File: src/rtl/add_mult_sfr.sv
// Repeated-addition multiplier SFR: latches A and B on start, then adds A into
// P once per cycle, B times, giving P = A*B mod 2^SIZE with a sticky carry flag.
module add_mult_sfr #(
    parameter int SIZE  = 32,
    parameter int CNT_W = 8
) (
    input  logic             clk,
    input  logic             rst,
    input  logic             clr,
    input  logic             start,
    input  logic [SIZE-1:0]  A,
    input  logic [CNT_W-1:0] B,
    output logic [SIZE-1:0]  P,
    output logic             busy,
    output logic             done,
    output logic             ovf
);

    typedef enum logic [1:0] {
        IDLE = 2'd0,
        RUN  = 2'd1,
        DONE = 2'd2
    } state_t;

    state_t           state;
    state_t           next_state;
    logic [SIZE-1:0]  a_reg;
    logic [CNT_W-1:0] cnt;
    logic [SIZE:0]    sum;

    assign sum  = {1'b0, P} + {1'b0, a_reg};
    assign busy = (state != IDLE);
    assign done = (state == DONE);

    always_ff @(posedge clk or posedge rst) begin
        if (rst) begin
            state <= IDLE;
        end else begin
            state <= next_state;
        end
    end

    // clr overrides everything, including a start arriving in the same cycle.
    always_comb begin
        next_state = state;
        if (clr) begin
            next_state = IDLE;
        end else begin
            case (state)
                IDLE:    if (start) next_state = RUN;
                RUN:     if (cnt == '0) next_state = DONE;
                DONE:    next_state = IDLE;
                default: next_state = IDLE;
            endcase
        end
    end

    always_ff @(posedge clk or posedge rst) begin
        if (rst) begin
            P     <= '0;
            ovf   <= 1'b0;
            cnt   <= '0;
            a_reg <= '0;
        end else if (clr) begin
            P   <= '0;
            ovf <= 1'b0;
            cnt <= '0;
        end else begin
            case (state)
                IDLE: begin
                    if (start) begin
                        a_reg <= A;
                        cnt   <= B;
                        P     <= '0;
                        ovf   <= 1'b0;
                    end
                end
                RUN: begin
                    if (cnt != '0) begin
                        P   <= sum[SIZE-1:0];
                        ovf <= ovf | sum[SIZE];
                        cnt <= cnt - CNT_W'(1);
                    end
                end
                default: ;
            endcase
        end
    end

endmodule

File: config.mk
export PLATFORM = ihp-sg13g2
export DESIGN_NAME = add_mult_sfr
export DESIGN_NICKNAME = d
export VERILOG_FILES = /design/src/rtl/add_mult_sfr.sv
export SDC_FILE = /design/constraint.sdc
export NUM_CORES = 1
export LEC_CHECK = 0
export BUFFER_PORTS_ARGS = -buffer_cell sg13g2_buf_2
export CORE_MARGIN = 20
export CORE_UTILIZATION = 35
export CTS_CLUSTER_SIZE = 7
export DETAILED_ROUTE_END_ITERATION = 8
export GPL_TIMING_DRIVEN = 0
export PLACE_DENSITY = 0.59
export RECOVER_POWER = 100
export SYNTH_ARGS = -nofsm -noshare
export SYNTH_HDL_FRONTEND = slang
export SYNTH_SLANG_ARGS = --single-unit
export TNS_END_PERCENT = 5
File: constraint.sdc
create_clock -name clk -period 2.8 [get_ports clk]
set_clock_uncertainty 0.2 [all_clocks]
set_input_delay 0.42 -clock clk [delete_from_list [all_inputs] [get_ports clk]]
set_output_delay 0.42 -clock clk [all_outputs]
set_load 0.005 [all_outputs]
==> impl_metrics.json, run 1 <==
{
  "synth-seq-cells": 75,
  "ioPinCount": 79,
  "p_sw_share_pct": 26.4,
  "drv_fanout": 1,
  "drtPass1Iterations": 5,
  "leakage_nw": 939,
  "synth_xor_xnor_area_share_pct": 4.16,
  "worst_slew_pin_slew_ps": 336,
  "area_growth_pct": 18.5,
  "grt_pass1_vias": 4381,
  "worstSetupEndpointType": "flip-flop",
  "post-route-drc-count": 0,
  "hold_depth": 2,
  "drive_gt1_share_pct": 12.5,
  "nFillCells": 1508,
  "avgSynthCellArea_um2": 15.1,
  "placement.io_buffers": 77,
  "fin_tns_setup_ps": 0,
  "syn_nets": 621,
  "numCtsBuffers": 17,
  "p_sw_mw": 1.13,
  "cp.required_ps": 2780,
  "wl_metal2_um": 10400,
  "placedCellCount": 684,
  "max_cap_violations": 0,
  "yosysSeqAreaShare_pct": 42.1,
  "synthSimpleGateAreaFrac_pct": 21.6,
  "via_per_inst": 6.33,
  "placed_area_mm2": 0.00963,
  "die_h_um": 198,
  "antenna_found_initial": 0,
  "final_max_slew_viol_count": 0,
  "fmax_mhz": 386,
  "hold_violations": 0,
  "grt_util_all_layers_pct": 6.98,
  "synth-compound-area-share_pct": 17.8,
  "power.total_mw": 4.26,
  "core_region_area_mm2": 0.0244,
  "drt_iter0_markers": 337,
  "die_w_um": 198,
  "synthCells": 577,
  "route.metal4.wl_um": 606,
  "cts-root-buf": "buf_8",
  "internal_power_mw": 3.13,
  "power_frac_seq_pct": 45.7,
  "post-dp-hpwl_um": 15800,
  "clk_path_buf_depth": 2,
  "hold_ws_ps": 95.7,
  "wirelength_um": 19900,
  "r2r_end": "P[18]",
  "post-place-ws_ps": 46.4,
  "syn_area_mm2": 0.00872,
  "fin_crit_sh_pct": 92.5,
  "stdcell_count": 706,
  "grt_max_degree": 17,
  "grt_pass1_wl_um": 30500,
  "wl_metal3_um": 8940,
  "initial_utilization_pct": 35.7,
  "worstPathArrival_ps": 2570,
  "report.final.setup_viol": 0,
  "cp-start-kind": "flip-flop",
  "grt.overflow.total": 0,
  "rsz0062_at_grt": "false",
  "nNetsFinal": 747,
  "hp-start": "cnt[3]",
  "cts_max_level": 4,
  "insertion_delay_ps": 310,
  "std_cell_rows": 41,
  "min_to": "cnt[3]",
  "synth_top_area_share_pct": 42.1,
  "synth_area_leaders": "dfrbpq_1 42%, o21ai_1 8.4%, mux2_1 7.3%",
  "post-route-worst-setup-slack_ps": 210,
  "taps": 0,
  "final_design_area_no_fill_mm2": 0.0103,
  "diodes": 0,
  "clockPowerShare_pct": 29.2,
  "rr_startpoint": "cnt[0]",
  "hp-class": "flip-flop to flip-flop",
  "postCtsHoldBufs": 0,
  "clk_pin_slew_worst_paths_ps": 30,
  "reg2reg_depth": 15,
  "gp_congestion": 0.515,
  "yosysMostFrequentCell": "o21ai_1",
  "critical_path_class": "flip-flop to flip-flop",
  "highest_layer": "Metal4",
  "fin_crit_ps": 2590,
  "peakVddDrop_mv": 7.60,
  "power_frac_comb_pct": 25.1,
  "violations": "fanout limit",
  "finalCoreUtilization_pct": 42.3,
  "clock-sinks": 75,
  "synth_cell_types": 34,
  "slew_headroom_pct": 86.6,
  "synth_comb_area_leader": "simple AND/OR/NAND/NOR gates",
  "cellPowerDensity_mw_per_mm2": 412,
  "die_area_mm2": 0.0391,
  "synth_commonest_cells": "81 x o21ai_1, 75 x dfrbpq_1, 54 x nor2_1",
  "yosysTopAreaCell": "dfrbpq_1",
  "drtAntennaViolNets": 0,
  "synthFlopType": "dfrbpq_1",
  "muxShareOfSynthArea_pct": 7.72,
  "cts_tree": "done",
  "r2r_setup_slack_ps": 210,
  "critical_path.max_fanout": 8,
  "wire_per_inst_um": 28.2,
  "yosys_warnings": 1,
  "outcome": "finished with violations",
  "vias": 4472
}
==> metal layers <==
layer	vias to the layer above	global-route usage (%)
Metal4	0	0.0913
Metal3	116	11.1
Metal1	2312	-
Metal5	-	0
Metal2	2044	17.5
==> cells by family (layout without fill, tap and decap cells) <==
family	count (synthesis)	in the layout
xor+xnor	25	25
buf+inv	69	198
flops	75	75
mux	36	36
compound gates	155	155
simple gates	217	217
==> critical path: stages (launching register included) <==
cell      delay (ps)
dfrbpq_1         210
nor3_2           140
nor2b_1          170
nor2b_1          180
nor2b_2          170
nor2b_2          160
nor2b_1          150
nor2_1           140
buf_8            110
buf_1            140
buf_1            150
buf_2            160
buf_1            120
buf_2            150
nand3b_1          70
o21ai_1           50
==> how the worst max path moves through the flow <==
| stage | cells after the start | slack [ps] | end | startpoint |
|---|---|---|---|---|
| after global placement | 2 | 40 | P[20] | rst |
| final | 15 | 210 | P[18] | cnt[0] |
| after CTS | 15 | 40 | P[16] | cnt[0] |
| after floorplan | 1 | 670 | P[0] | rst |
| after global routing | 15 | 30 | P[7] | cnt[0] |
| after detailed placement | 15 | 50 | P[18] | cnt[0] |
==> placed cells by master, fill, tap and decap left out, types with 11 or more instances in the layout <==
cell type | Yosys | final
buf_1 | 20 | 88
o21ai_1 | 81 | 81
dfrbpq_1 | 75 | 75
nor2_1 | 54 | 54
buf_2 | 9 | 50
nand2_1 | 47 | 47
mux2_1 | 35 | 35
a21oi_1 | 33 | 34
inv_1 | 27 | 32
nor3_1 | 22 | 22
nand3_1 | 21 | 21
a21o_1 | 20 | 20
xnor2_1 | 18 | 18
buf_16 | 0 | 16
or2_1 | 12 | 12
and2_1 | 12 | 12
a22oi_1 | 11 | 11
==> power groups by stage <==
| stage | clock network (mW) | registers [mW] | logic [mW] |
|---|---|---|---|
| 2_1_floorplan | 0 | 1.92 | 0.794 |
| 3_3_place_gp | 0 | 1.96 | 1.03 |
| 3_5_place_dp | 0 | 1.96 | 1.09 |
| 4_1_cts | 1.25 | 1.95 | 1.10 |
| 5_1_grt | 1.30 | 1.98 | 1.19 |
| 6_report | 1.24 | 1.95 | 1.07 |
==> timing repair <==
action	CTS	global route
endpoints found under the setup margin	0	8
hold endpoints to repair	0	0
resized for setup	0	3
setup buffers	0	0
==> area by class of cell <==
class / count / area, um^2 / share of cell area [%]
clock inverter: 5 / 27.2 / 0.263
inverter: 27 / 147 / 1.42
clock buffer: 17 / 749 / 7.25
buffer: 42 / 405 / 3.92
timing repair buffer: 107 / 856 / 8.29
sequential: 75 / 3670 / 35.6
multi-input combinational: 433 / 4470 / 43.3
Power figures use the tool's default switching activity.
==> run 2: changes to the inputs <==
--- a/config.mk
+++ b/config.mk
@@ -7,11 +7,11 @@
 export LEC_CHECK = 0
 export BUFFER_PORTS_ARGS = -buffer_cell sg13g2_buf_2
 export CORE_MARGIN = 20
-export CORE_UTILIZATION = 35
+export CORE_UTILIZATION = 58
 export CTS_CLUSTER_SIZE = 7
 export DETAILED_ROUTE_END_ITERATION = 8
 export GPL_TIMING_DRIVEN = 0
-export PLACE_DENSITY = 0.59
+export PLACE_DENSITY = 0.87
 export RECOVER_POWER = 100
 export SYNTH_ARGS = -nofsm -noshare
 export SYNTH_HDL_FRONTEND = slang
==> run 2 against run 1 <==
The flow still finishes with violations (fanout limit). Sequential share of layout area rose by 1.2 points. Die area fell by 32%. Register-to-register slack got worse by 50 ps. First-iteration DRC count rose by 0.89%. Setup slack got worse by 50 ps. Utilization rose by 27 points. Critical path type unchanged.
==> impl_metrics.json, run 2 (synthesized netlist as in run 1, its figures left out) <==
{
  "outcome": "finished with violations",
  "violations": "fanout limit",
  "rr_startpoint": "cnt[0]",
  "cts_setup_buffers": 0,
  "drtPass1Iterations": 4,
  "vias": 4640,
  "cellPowerDensity_mw_per_mm2": 377,
  "fmax_mhz": 379,
  "max_cap_violations": 0,
  "grtUsagemetal3_pct": 13.8,
  "worstPathArrival_ps": 2640,
  "drive_gt1_share_pct": 12.4,
  "cts_max_level": 4,
  "grt.overflow.total": 0,
  "grt_pass1_wl_um": 29500,
  "cpLargestDelayFamily": "simple AND/OR/NAND/NOR gates",
  "fin_tns_setup_ps": 0,
  "placed_area_mm2": 0.00964,
  "min_to": "cnt[7]",
  "post-route-drc-count": 0,
  "drv_fanout": 1,
  "ioPinCount": 79,
  "finalCoreUtilization_pct": 69.6,
  "regArea_mm2": 0.00367,
  "hold_violations": 0,
  "hp-class": "input port to flip-flop",
  "cp_slowest_cell": "dfrbpq_1",
  "post-place-ws_ps": 77.3,
  "crit_top_cell": "nor2b_1",
  "clock-sinks": 75,
  "multi_input_area_mm2": 0.00447,
  "internal_power_mw": 2.70,
  "use_metal2_pct": 26.8,
  "die_w_um": 163,
  "taps": 0,
  "wl_metal3_um": 7770,
  "fin_crit_ps": 2640,
  "cp.required_ps": 2800,
  "antenna_found_initial": 0,
  "slew_headroom_pct": 87.4,
  "final_design_area_no_fill_mm2": 0.00998,
  "grt_max_degree": 17,
  "via_per_inst": 6.56,
  "grt_pass1_vias": 4382,
  "worstSetupEndpointType": "flip-flop",
  "power_frac_seq_pct": 51.9,
  "final_cell_mix": "88 x buf_1, 81 x o21ai_1, 75 x dfrbpq_1",
  "clk_pin_slew_worst_paths_ps": 30,
  "rsz0062_at_grt": "false",
  "post-route-worst-setup-slack_ps": 161,
  "area_growth_pct": 14.5,
  "numCtsBuffers": 17,
  "nNetsFinal": 748,
  "wl_metal2_um": 9960,
  "critical_path.max_fanout": 8,
  "wirelength_um": 19200,
  "drt_iter0_markers": 340,
  "cts-root-buf": "buf_4",
  "fin_crit_sh_pct": 94.3,
  "grt_util_all_layers_pct": 9.83,
  "report.final.setup_viol": 0,
  "clk_path_buf_depth": 2,
  "gp_congestion": 0.513,
  "die_area_mm2": 0.0264,
  "initial_utilization_pct": 60.8,
  "path_cells": "nor3_2, nor2b_1, nor2b_1, nor2b_1, nor2b_2, nor2b_1, nor2_1, buf_8, buf_1, buf_4, buf_2, buf_1, buf_2, nand2_1, o21ai_1",
  "reg2reg_depth": 15,
  "power.total_mw": 3.76,
  "clockPowerShare_pct": 19.4,
  "hold_depth": 3,
  "p_sw_mw": 1.06,
  "leakage_nw": 329,
  "nFillCells": 720,
  "cp-start-kind": "flip-flop",
  "hp-start": "B[7]",
  "path_buf_inv": 6,
  "std_cell_rows": 31,
  "hold_ws_ps": 63.0,
  "core_region_area_mm2": 0.0143,
  "r2r_end": "P[22]",
  "critical_path_class": "flip-flop to flip-flop",
  "post-dp-hpwl_um": 14900,
  "stdcell_count": 707,
  "placement.io_buffers": 77,
  "route.metal4.wl_um": 1430,
  "metal4_usage_pct": 0.416,
  "r2r_setup_slack_ps": 160,
  "drtAntennaViolNets": 0,
  "cts_tree": "done",
  "peakVddDrop_mv": 4.43,
  "worst_slew_pin_slew_ps": 316,
  "final_max_slew_viol_count": 0,
  "wire_per_inst_um": 27.1,
  "grt_busiest_layer": "Metal2",
  "diodes": 0,
  "insertion_delay_ps": 330,
  "p_sw_share_pct": 28.1,
  "cpPeakStageDelay_ps": 210,
  "die_h_um": 163,
  "placedCellCount": 685,
  "layout_commonest_cell": "buf_1",
  "power_frac_comb_pct": 28.7
}
[run 2: worst min-delay path, stage by stage]
cell and delay (ps):
buf_2 60, nand3_1 30, nand2_1 50
[run 2: worst max-delay path by stage]
stage | start | to | slack, ps | cells past startpoint
4_1_cts | cnt[0] | P[22] | 60 | 15
5_1_grt | a_reg[0] | P[31] | 40 | 15
3_3_place_gp | rst | a_reg[20] | 150 | 2
6_report | cnt[0] | P[22] | 160 | 15
3_5_place_dp | cnt[0] | P[8] | 80 | 15
2_1_floorplan | rst | P[0] | 670 | 1
[run 2: power groups by stage]
stage | clock [mW] | sequential [mW] | combinational [mW]
2_1_floorplan | 0 | 1.92 | 0.794
3_3_place_gp | 0 | 1.95 | 1.00
3_5_place_dp | 0 | 1.96 | 1.08
4_1_cts | 0.735 | 1.95 | 1.09
5_1_grt | 0.781 | 1.98 | 1.18
6_report | 0.728 | 1.95 | 1.08
[run 2: what timing repair did]
action / 4_1_cts / 5_1_grt
setup endpoints to repair: 0 / 8
gates resized for setup: 0 / 2
hold buffers: 0 / 0
[run 2: cell type report]
class / instances / area share, %
clock buffers: 17 / 3.93
inverters: 27 / 1.47
clock inverters: 5 / 0.273
flip-flops and latches: 75 / 36.8
plain buffers: 42 / 4.13
repair buffers: 108 / 8.65
multi-input cells: 433 / 44.7
[run 2: layer usage]
| metal | part of all wire (%) | up-vias |
|---|---|---|
| Metal2 | 52 | 2103 |
| Metal3 | 41 | 214 |
| Metal1 | - | 2319 |
| Metal5 | 0.094 | - |
| Metal4 | 7.4 | 4 |
